`src/rtl/magnitude_compare_sequencer.sv`:
```
// Sequential N-bit magnitude comparator: WIDTH_IN bits per clock over SLICES slices, 74x85-style cascade.
// Define MAGNITUDE_COMPARE_EARLY_EXIT_EN for MSB-first processing that stops at the first unequal slice.
module magnitude_compare_sequencer #(
  parameter int WIDTH_IN   = 4,
  parameter int SLICES     = 4,
  parameter int DELAY_RISE = 0,
  parameter int DELAY_FALL = 0
) (
  input  logic                         Clk,
  input  logic                         Clear_bar,
  input  logic                         Start,
  input  logic [WIDTH_IN*SLICES-1:0]   A,
  input  logic [WIDTH_IN*SLICES-1:0]   B,
  input  logic                         ALess_in,
  input  logic                         Equal_in,
  input  logic                         AGreater_in,
  output logic                         Busy,
  output logic                         Done,
  output logic                         ALess_out,
  output logic                         Equal_out,
  output logic                         AGreater_out
);

  // state   | meaning
  // IDLE    | waiting for Start; the accepting edge already compares the first slice
  // COMPARE | walking the remaining slices of the latched operands

  localparam int N  = WIDTH_IN * SLICES;
  localparam int IW = (SLICES > 1) ? $clog2(SLICES) : 1;
  localparam logic [IW-1:0] LAST = IW'(SLICES - 1);

  // Outputs are plain registers; the delay parameters exist only for interface compatibility.
  localparam int unused_delay_sum = DELAY_RISE + DELAY_FALL;

  typedef enum logic {IDLE, COMPARE} state_t;

  state_t          state;
  logic [IW-1:0]   idx;
  logic [N-1:0]    a_r, b_r;
  logic [2:0]      casc_r;      // {L, E, G}

  logic [N-1:0]        op_a, op_b;
  logic [2:0]          cin, eq_rule, nxt;
  logic [IW-1:0]       sel;
  logic [WIDTH_IN-1:0] sa, sb;
  logic                last;

  always_comb begin
    op_a = a_r;
    op_b = b_r;
    cin  = casc_r;
    if (state == IDLE) begin
      op_a = A;
      op_b = B;
      cin  = {ALess_in, Equal_in, AGreater_in};
    end
`ifdef MAGNITUDE_COMPARE_EARLY_EXIT_EN
    sel = (state == IDLE) ? LAST : LAST - IW'(1) - idx;
`else
    sel = (state == IDLE) ? '0 : idx + IW'(1);
`endif
    sa = WIDTH_IN'(op_a >> (int'(sel) * WIDTH_IN));
    sb = WIDTH_IN'(op_b >> (int'(sel) * WIDTH_IN));
    eq_rule = {!cin[1] & !cin[0], cin[1], !cin[1] & !cin[2]};
    if (sa > sb)
      nxt = 3'b001;
    else if (sa < sb)
      nxt = 3'b100;
`ifdef MAGNITUDE_COMPARE_EARLY_EXIT_EN
    else
      nxt = eq_rule;
    last = (sa != sb) || (sel == '0);
`else
    // Abnormal cascade patterns are decoded once at the lowest slice; higher equal slices pass through.
    else if (state == IDLE)
      nxt = eq_rule;
    else
      nxt = cin;
    last = (sel == LAST);
`endif
  end

  always_ff @(posedge Clk) begin
    if (!Clear_bar) begin
      state        <= IDLE;
      idx          <= '0;
      a_r          <= '0;
      b_r          <= '0;
      casc_r       <= '0;
      Busy         <= 1'b0;
      Done         <= 1'b0;
      ALess_out    <= 1'b0;
      Equal_out    <= 1'b0;
      AGreater_out <= 1'b0;
    end else begin
      Done <= 1'b0;
      case (state)
        IDLE: begin
          if (Start) begin
            a_r <= A;
            b_r <= B;
            idx <= '0;
`ifdef MAGNITUDE_COMPARE_EARLY_EXIT_EN
            casc_r <= {ALess_in, Equal_in, AGreater_in};
`else
            casc_r <= nxt;
`endif
            if (last) begin
              {ALess_out, Equal_out, AGreater_out} <= nxt;
              Done <= 1'b1;
            end else begin
              Busy  <= 1'b1;
              state <= COMPARE;
            end
          end
        end
        COMPARE: begin
          if (last) begin
            {ALess_out, Equal_out, AGreater_out} <= nxt;
            Done  <= 1'b1;
            Busy  <= 1'b0;
            state <= IDLE;
          end else begin
            idx <= idx + IW'(1);
`ifndef MAGNITUDE_COMPARE_EARLY_EXIT_EN
            casc_r <= nxt;
`endif
          end
        end
        default: state <= IDLE;
      endcase
    end
  end

endmodule
```
`config.mk`:
```
export PLATFORM = asap7
export DESIGN_NAME = magnitude_compare_sequencer
export DESIGN_NICKNAME = d
export VERILOG_FILES = /design/src/rtl/magnitude_compare_sequencer.sv
export SDC_FILE = /design/constraint.sdc
export NUM_CORES = 1
export LEC_CHECK = 0
export ABC_AREA = 1
export ABC_CLOCK_PERIOD_IN_PS = 270
export BUFFER_PORTS_ARGS = -buffer_cell BUFx4_ASAP7_75t_R
export CAP_MARGIN = 10
export CORE_ASPECT_RATIO = 0.6
export CORE_MARGIN = 1
export CORE_UTILIZATION = 58
export CORNER = BC
export CTS_CLUSTER_DIAMETER = 50
export CTS_CLUSTER_SIZE = 30
export DETAILED_ROUTE_END_ITERATION = 16
export GPL_TIMING_DRIVEN = 0
export PLACE_DENSITY = 0.82
export REMOVE_ABC_BUFFERS = 1
export SYNTH_ARGS = -nofsm -noshare
export SYNTH_HDL_FRONTEND = slang
export SYNTH_SLANG_ARGS = --single-unit
```
`constraint.sdc`:
```
# times in ps, capacitances in fF
create_clock -name Clk -period 270 [get_ports Clk]
set_input_delay 13.5 -clock Clk [delete_from_list [all_inputs] [get_ports Clk]]
set_output_delay 13.5 -clock Clk [all_outputs]
set_load 1 [all_outputs]
```
==> impl_metrics.csv, run 1 <==
group,metric,value,unit
finish,antenna_cells,0,
yosys,synth.distinct_cells,27,
global_routing,grt_pass1_vias,2678,
drt,dr.first_iter.drc_count,49,
yosys,synth_compound_area_share,33.8,%
clocking,cts_tree,"built",
timing,finalHoldViolCount,0,
global_routing,grt_max_degree,39,
finish,nets,435,
finish,layout_commonest_cell,"BUFx2",
drt,first_pass_iters,2,
job,drv_cap,0,
setup_path,cp_slowest_stage_delay,69,ps
die,initial_core_util,59.6,%
timing,setup_viol,0,
setup_path,criticalPathCategory,"reg -> reg",
place,pre_cts_slack,-100,ps
clocking,clk_path_buf_depth,2,
pwr,p_leak,29.3,nW
place,gp_congestion,0.510,
timing,worst_slew_pin_slew,77.7,ps
yosys,synth-xor-area-share,1.72,%
timing,fin_ws,15.8,ps
clocking,htree_levels,2,
timing,drv_slew,0,
finish,layout_common_cells,"BUFx2 (45), DFFHQNx1 (42), BUFx4 (42)",
die,dieArea,105,sq um
finish,finish.utilization,73.7,%
yosys,synth.largest_area_cell,"DFFHQNx1",
drt,drt-total-wl,722,um
timing,relSlewSlack,75.7,%
clocking,cts_sinks,43,
setup_path,critPathMaxFanout,13,
yosys,yosys.area_share.adder,0,%
drt,drc_errors,0,
clocking,numCtsBuffers,5,
global_routing,track_usage,8.70,%
drt,num_vias,2820,
yosys,async_flop_share,0,%
pwr,design_power_total,0.000625,W
finish,area_delta_synth_final,23.7,%
clocking,insertion_delay,41,ps
die,die_w,12.6,um
setup_path,critical_path_buf_inv_count,1,
place,dp.final_hpwl,480,um
status,outcome,"finished clean",
yosys,yosys.area_share.simple,23.2,%
drt,vias_per_cell,6.35,
yosys,synth_top_cell_area_share,32.2,%
yosys,yosys_warnings,1,
drt,detail-route-antenna-nets,0,
setup_path,critPathTopFamily,"flip-flops",
global_routing,overflow,0,
timing,holdWs,2.46,ps
setup_path,cp-end-kind,"flip-flop",
setup_path,cp.required,301,ps
setup_path,critPathArrivalTime,285,ps
finish,drive_gt1_share,42.0,%
setup_path,worstPathCellList,"INVx8 > NAND2x2 > OAI21x1 > OAI21x1 > NAND2x1 > XOR2x2 > NOR2x1 > AOI21x1 > AOI21x1 > AOI21x1",
place,dp_cells,385,
timing,min_period,254,ps
die,core_area,65.4,sq um
worst_hold_path,hold_depth,4,
setup_path,cp_slowest_cell,"DFFHQNx3",
finish,fillers,340,
clocking,root_buffer,"BUFx2",
yosys,ys_ff_latch,43,
yosys,netlist_instances,312,
timing,period_share,94.2,%
pwr,ir_drop,8100,uV
yosys,synth-main-ff-cell,"DFFHQNx1",
setup_path,reg2reg_depth,10,
die,fp.dieH,8.35,um
yosys,synth_area,39.0,sq um
setup_path,start_kind,"flip-flop",
yosys,synth_comb_area_leader,"compound AO/OA/AOI/OAI gates",
setup_path,crit_top_cell,"AOI21x1",
timing,rsz0062_at_grt,"no",
setup_path,cp_num_cells,10,
global_routing,grt_pass1_wl,1170,um
place,numPortBuffers,42,
finish,instances_no_fill,444,
die,io_pins,43,
clocking,cts.clk_slew.worst_paths,29,ps
timing,fmax,3930,MHz
pwr,power_density,13000,nW/um^2
timing,fin_skew,3.39,ps
yosys,ys_seq_area_share,32.2,%
die,rows,23,
yosys,avgSynthCellArea,0.125,sq um
yosys,synth_area_leaders,"DFFHQNx1 (32%), OAI21x1 (12%), NAND2x1 (8.8%), AOI21x1 (8.7%), NOR2x1 (6.5%)",
drt,wl_per_cell,1.63,um
worst_hold_path,hold_path.class,"in -> reg",
==> synthesized netlist by cell type (all sizes together), types with 8 or more instances <==
cell type,number
BUF,17
OA211,16
AOI21,29
DFFHQN,43
OA21,20
AO21,9
AND2,8
INV,39
OAI21,40
NAND2,46
NOR2,33
==> worst paths after layout <==
check / slack [ps] / end / start
hold / removal: 2 / b_r[9] / B[9]
hold reg to reg: 39 / a_r[5] / a_r[5]
setup / recovery: 16 / ALess_out / state
setup reg to reg: 16 / ALess_out / state
==> power breakdown <==
part / total [W] / internal, W / switching [W]
clock network: 0.000127 / 0.0000475 / 0.0000790
registers: 0.000281 / 0.000263 / 0.0000175
logic: 0.000217 / 0.000102 / 0.000115
total: 0.000625 / 0.000413 / 0.000211
==> what timing repair did <==
action,in CTS,in global routing
hold buffers,29,10
cloned,0,0
gates resized for setup,3,0
endpoints found under the setup margin,40,6
setup buffers,3,9
pin swaps,1,1
endpoints found under the hold margin,26,10
==> routing by layer <==
| layer | part of all wire (%) | wire, um | vias to the layer above | global-route usage [%] |
|---|---|---|---|---|
| M1 | - | - | 1186 | - |
| M2 | 42 | 306 | 1460 | 20.5 |
| M3 | 44 | 321 | 145 | 15.7 |
| M4 | 9.8 | 71 | 29 | 3.53 |
| M5 | 3.2 | 23 | 0 | 2.84 |
| M6 | 0 | 0 | 0 | 0 |
| M7 | 0 | 0 | - | 0 |
==> tightest hold or removal path: stages <==
cell and delay, ps:
BUFx2 10, BUFx4 18, OAI21x1 9, AOI21x1 6
==> cells by family after synthesis <==
kind of cell    after synthesis
compound gates              117
simple gates                 92
buf+inv                      56
flops                        43
xor+xnor                      4
==> state kept, by name, summed over array words and instances (netlist names) <==
| register | count |
|---|---|
| Equal_out | 1 |
| state | 1 |
| idx | 2 |
| AGreater_out | 1 |
| Done | 1 |
| Busy | 1 |
| b_r | 16 |
| casc_r | 3 |
| a_r | 16 |
| ALess_out | 1 |
==> stage by stage <==
step | cell area (sq um) | setup TNS (ps)
after global placement | 42.9 | -4531
after floorplan | 37.3 | -2856
after CTS | 46.5 | 0
final | 48.2 | 0
after detailed placement | 43.4 | -2224
after global routing | 48.2 | 0
==> cell type report <==
cell class	count	area [sq um]	area share, %
Multi-Input combinational cell	213	22.9	47.5
Sequential cell	43	12.6	26.1
Timing Repair Buffer	95	8.82	18.3
Inverter	39	1.91	3.96
Tap cell	46	1.34	2.78
Clock buffer	8	0.671	1.39
Power figures use the tool's default switching activity.
==> run 2: changes to the inputs <==
--- a/config.mk
+++ b/config.mk
@@ -6,7 +6,7 @@
 export NUM_CORES = 1
 export LEC_CHECK = 0
 export ABC_AREA = 1
-export ABC_CLOCK_PERIOD_IN_PS = 270
+export ABC_CLOCK_PERIOD_IN_PS = 235
 export BUFFER_PORTS_ARGS = -buffer_cell BUFx4_ASAP7_75t_R
 export CAP_MARGIN = 10
 export CORE_ASPECT_RATIO = 0.6
==> constraint.sdc (replaced) <==
# times in ps, capacitances in fF
create_clock -name Clk -period 235 [get_ports Clk]
set_input_delay 11.75 -clock Clk [delete_from_list [all_inputs] [get_ports Clk]]
set_output_delay 11.75 -clock Clk [all_outputs]
set_load 1 [all_outputs]
==> run 2 against run 1 <==
Compared with the run above:
- the run now ends with negative setup slack unresolved
- fmax rose by 5.7%
- design area rose by 3.1%
- combinational power grew 21%
- critical path type unchanged
- largest cell class unchanged
==> impl_metrics.csv, run 2 (synthesis results as in run 1) <==
group,metric,value,unit
timing,fmax,4160,MHz
finish,finish.utilization,75.9,%
pwr,ir_drop,9760,uV
setup_path,reg2reg_to,"casc_r[2]",
clocking,htree_levels,2,
place,numPortBuffers,42,
die,rows,23,
finish,antenna_cells,0,
die,io_pins,43,
setup_path,reg2reg_depth,10,
timing,relSlewSlack,78.9,%
drt,wl_m3,348,um
drt,drc_errors,0,
timing,rsz0062_at_grt,"yes",
finish,layout_common_cells,"BUFx2 (49), BUFx4 (42), DFFHQNx1 (41)",
place,gp_congestion,0.510,
worst_hold_path,hold_depth,3,
die,dieArea,105,sq um
setup_path,critPathArrivalTime,271,ps
finish,stdcell_area,49.7,sq um
drt,drt-total-wl,762,um
die,core_area,65.4,sq um
global_routing,grt_max_degree,39,
status,violations,"negative setup slack",
die,fp.dieH,8.35,um
clocking,insertion_delay,42,ps
timing,worst_slew_pin_slew,67.6,ps
clocking,root_buffer,"BUFx2",
global_routing,grt_pass1_vias,2865,
finish,drive_gt1_share,44.4,%
status,outcome,"complete, but fails checks",
finish,top_regs,"a_r x16, b_r x16, casc_r x3",
worst_hold_path,hold_path.class,"in -> reg",
finish,multiInputGateArea,23.1,sq um
timing,period_share,102,%
finish,regArea,12.6,sq um
clocking,clk_path_buf_depth,2,
drt,num_vias,2927,
timing,finalHoldViolCount,0,
setup_path,cp_slowest_cell,"DFFHQNx3",
place,pre_cts_slack,-135,ps
pwr,design_power_total,0.000729,W
drt,vias_per_cell,6.39,
setup_path,crit_top_cell,"AOI21x1",
setup_path,r2r_slack,-5,ps
pwr,p_leak,31.2,nW
finish,area_delta_synth_final,27.5,%
drt,wl_per_cell,1.66,um
worst_hold_path,whs_endpoint,"b_r[6]",
clocking,cts_sinks,43,
timing,setup_viol,6,
setup_path,cp-end-kind,"flip-flop",
clocking,numCtsBuffers,5,
global_routing,overflow,0,
drt,wl_m4,76,um
setup_path,worstPathCellList,"BUFx6f > AOI21x1 > BUFx3 > OAI21x1 > NAND2x2 > XOR2x2 > NOR2x1 > AOI21x1 > AOI21x1 > AOI21x1",
timing,min_period,240,ps
drt,detail-route-antenna-nets,0,
job,drv_cap,0,
setup_path,critical_path_buf_inv_count,2,
drt,dr.first_iter.drc_count,39,
finish,instances_no_fill,458,
setup_path,start_kind,"flip-flop",
setup_path,criticalPathCategory,"reg -> reg",
timing,drv_slew,0,
setup_path,r2r-start,"state",
timing,fin_ws,-5.49,ps
pwr,power_density,14700,nW/um^2
timing,fin_skew,4.38,ps
setup_path,cp.required,266,ps
global_routing,grt_pass1_wl,1270,um
finish,nets,449,
setup_path,cp_slowest_stage_delay,67,ps
place,dpl_cell_area,43.4,sq um
setup_path,critPathMaxFanout,6,
finish,layout_commonest_cell,"BUFx2",
clocking,cts_tree,"built",
worst_hold_path,hold_start,"B[6]",
place,dp.final_hpwl,480,um
die,initial_core_util,59.6,%
global_routing,track_usage,9.42,%
finish,fillers,327,
drt,first_pass_iters,3,
drt,drt-m2-wl,315,um
clocking,cts.clk_slew.worst_paths,28,ps
die,die_w,12.6,um
place,dp_cells,385,
setup_path,critPathTopFamily,"flip-flops",
[run 2: cell types whose count changed in the layout (fill, tap and decap cells not counted), sizes merged]
cell,before,now
BUF,103,116
NAND2,46,47
[run 2: worst max path at each step]
stage                     startpoint            to  depth (start not counted)
final                          state     casc_r[2]                         10
after global routing           state     ALess_out                         10
after CTS                      state  AGreater_out                         11
after detailed placement       state     casc_r[2]                          8
after global placement         state        a_r[1]                          4
after floorplan                state        a_r[0]                          4
[run 2: through the flow]
stage / TNS, ps / hold slack, ps
4_1_cts: -6.96 / 0.557
2_1_floorplan: -4229 / 10.5
5_1_grt: -51.9 / 2.19
3_5_place_dp: -3650 / 33.7
3_3_place_gp: -5957 / 33.4
6_report: -17.4 / 5.13
[run 2: what timing repair did]
item / CTS / global route
gates cloned: 1 / 0
setup buffers: 16 / 5
hold endpoints to repair: 31 / 2
pin swaps: 8 / 7
resized for setup: 9 / 2
endpoints found under the setup margin: 42 / 13
hold buffers: 41 / 2
[run 2: final cells by class]
class	instances	area share, %
Multi-Input combinational cell	214	46.4
Timing Repair Buffer	108	20.3
Clock buffer	8	1.35
Inverter	39	3.88
Tap cell	46	2.70
Sequential cell	43	25.3
[run 2: worst min-delay path, cell delays in order]
cell and delay (ps):
BUFx2 10, BUFx4 17, OA211x2 21
[run 2: layer usage]
metal / up-vias / share of wire, % / track usage (%)
M7: - / 0 / 0
M6: 0 / 0 / 0
M1: 1215 / - / -
M2: 1527 / 41 / 21.8
M5: 0 / 3.0 / 2.84
M4: 27 / 10 / 3.34
M3: 158 / 46 / 17.9
[run 2: where the power goes]
part	leakage, nW	switching, W	internal [W]
clock network	0.435	0.0000906	0.0000546
logic	23.7	0.000137	0.000125
registers	7.06	0.0000195	0.000303
==> run 3: changes to the inputs <==
--- a/config.mk
+++ b/config.mk
@@ -9,7 +9,6 @@
 export ABC_CLOCK_PERIOD_IN_PS = 235
 export BUFFER_PORTS_ARGS = -buffer_cell BUFx4_ASAP7_75t_R
 export CAP_MARGIN = 10
-export CORE_ASPECT_RATIO = 0.6
 export CORE_MARGIN = 1
 export CORE_UTILIZATION = 58
 export CORNER = BC
@@ -19,6 +18,7 @@
 export GPL_TIMING_DRIVEN = 0
 export PLACE_DENSITY = 0.82
 export REMOVE_ABC_BUFFERS = 1
+export SETUP_SLACK_MARGIN = 15.0
 export SYNTH_ARGS = -nofsm -noshare
 export SYNTH_HDL_FRONTEND = slang
 export SYNTH_SLANG_ARGS = --single-unit
==> run 3 against run 2 <==
Compared with the run above:
- the run still ends with negative setup slack unresolved
- die area shrank 1.0%
- hold slack got worse by 3.8 ps
- utilization increased by 1.1 points
- flip-flop and latch count unchanged
- non-clock buffer count decreased by 1
- clock power rose by 9%
- sequential share of layout area down 0.62 points
- clock skew decreased by 0.69 ps
- final cell count is 2.8% higher
- design area grew 2.5%
- fmax is 1.7% lower
==> impl_metrics.csv, run 3 (synthesis results as in run 1) <==
group,metric,value,unit
status,outcome,"complete, but fails checks",
status,violations,"negative setup slack",
clocking,numCtsBuffers,5,
finish,antenna_cells,0,
setup_path,critPathArrivalTime,276,ps
drt,dr.first_iter.drc_count,50,
die,core_area,66.0,sq um
finish,drive_gt1_share,45.7,%
place,gp_congestion,0.503,
pwr,net-switching-power,0.000250,W
setup_path,worstPathCellList,"BUFx6f > BUFx6f > NOR2x2 > AOI22x1 > AOI21x1 > NOR2x2 > NOR2x1 > OAI21x1 > NOR2x1 > NAND2x1 > OAI21x1 > AOI21x1",
die,io_pins,43,
timing,setup_viol,21,
clocking,root_buffer,"BUFx2",
timing,drv_slew,0,
timing,holdWs,1.37,ps
global_routing,grt_max_degree,39,
finish,stdcell_area,50.9,sq um
setup_path,reg2reg_depth,12,
pwr,swShare,33.1,%
finish,top_regs,"a_r x16, b_r x16, casc_r x3",
pwr,power_density,14900,nW/um^2
clocking,htree_levels,2,
die,rows,30,
clocking,insertion_delay,40,ps
setup_path,cp-end-kind,"flip-flop",
finish,area_delta_synth_final,30.7,%
job,drv_cap,0,
timing,period_share,104,%
clocking,clk_path_buf_depth,2,
die,dieArea,104,sq um
timing,relSlewSlack,63.7,%
place,dpl_cell_area,43.9,sq um
drt,first_pass_iters,4,
drt,drt-total-wl,725,um
timing,worst_slew_pin_slew,116,ps
setup_path,cp_slowest_stage_delay,64,ps
drt,wl_per_cell,1.54,um
die,die_w,10.2,um
setup_path,critPathMaxFanout,8,
global_routing,grt_pass1_vias,2769,
timing,min_period,245,ps
timing,fmax,4090,MHz
setup_path,start_kind,"flip-flop",
clocking,cts_tree,"built",
pwr,design_power_total,0.000757,W
finish,nets,448,
setup_path,cp_slowest_cell,"DFFHQNx3",
pwr,p_leak,32.5,nW
finish,finish.utilization,77.1,%
timing,rsz0062_at_grt,"yes",
drt,vias_per_cell,6.19,
die,fp.dieH,10.2,um
global_routing,track_usage,9.09,%
drt,drc_errors,0,
global_routing,grt_pass1_wl,1200,um
global_routing,overflow,0,
place,dp.final_hpwl,461,um
timing,finalHoldViolCount,0,
drt,detail-route-antenna-nets,0,
clocking,cts.clk_slew.worst_paths,29,ps
drt,num_vias,2914,
pwr,pwr-share-clk,20.9,%
place,numPortBuffers,42,
timing,fin_skew,3.69,ps
setup_path,cp.required,266,ps
timing,fin_ws,-9.74,ps
finish,layout_common_cells,"BUFx2 (42), BUFx4 (42), DFFHQNx1 (41)",
clocking,cts_sinks,43,
pwr,ir_drop,3990,uV
finish,fillers,303,
place,pre_cts_slack,-135,ps
pwr,p_int,0.000507,W
pwr,pwr-share-comb,36.5,%
worst_hold_path,hold_depth,4,
worst_hold_path,hold_path.class,"in -> reg",
setup_path,criticalPathCategory,"reg -> reg",
pwr,p_seq_share,42.6,%
die,initial_core_util,59.0,%
-- run 3: changes by cell type in the layout (fill, tap and decap cells not counted), moves of 2 or more --
cell / change
NOR2x1: -2
NOR2x2: +2
BUFx12f: +2
NAND2x2: +4
BUFx2: -7
BUFx4f: -4
BUFx3: +4
NAND2x1: -4
BUFx6f: +4
-- run 3: layer usage --
layer	track usage [%]	wire, um	vias up
M7	0	0	-
M5	2.39	22	0
M4	2.82	59	28
M1	-	-	1212
M2	19.5	269	1539
M6	0	0	0
M3	19.3	374	135
-- run 3: path summary, 6_finish.rpt --
| path | slack [ps] | to | from |
|---|---|---|---|
| max reg2reg | -10 | casc_r[0] | state |
| min reg2reg | 38 | a_r[5] | a_r[5] |
| min | 1 | a_r[5] | A[5] |
| max | -10 | casc_r[0] | state |
-- run 3: cell type report --
type	count	area (sq um)	area share, %
Timing Repair Buffer	107	10.5	20.6
Sequential cell	43	12.6	24.7
Inverter	39	1.91	3.75
Multi-Input combinational cell	214	23.4	46.0
Tap cell	60	1.75	3.44
Clock buffer	8	0.744	1.46
-- run 3: what timing repair did --
item | in CTS | in global routing
hold buffers | 29 | 6
setup buffers | 20 | 8
pin swaps | 15 | 4
hold endpoints to repair | 29 | 6
resized for setup | 13 | 1
gates cloned | 1 | 0
endpoints found under the setup margin | 43 | 32
-- run 3: through the flow --
| step | setup TNS (ps) | cells |
|---|---|---|
| 6_report | -80.2 | 471 |
| 3_5_place_dp | -3281 | 399 |
| 2_1_floorplan | -4229 | 295 |
| 4_1_cts | -13.4 | 457 |
| 5_1_grt | -202 | 471 |
| 3_3_place_gp | -6074 | 397 |
-- run 3: power groups by stage --
stage,Clock [W],Sequential [W],Combinational [W]
CTS,0.000160,0.000322,0.000260
finish,0.000158,0.000323,0.000276
global placement,0,0.000337,0.000221
floorplan,0,0.000335,0.000178
global route,0.000167,0.000324,0.000287
detailed placement,0,0.000338,0.000224
-- run 3: worst max-delay path, delay by kind of cell (launching register included) --
kind	cells	cell delay (ps)
and+or+nand+nor	5	61
buffers and inverters	2	36
DFF	1	64
AOI/OAI and AO/OA	5	69
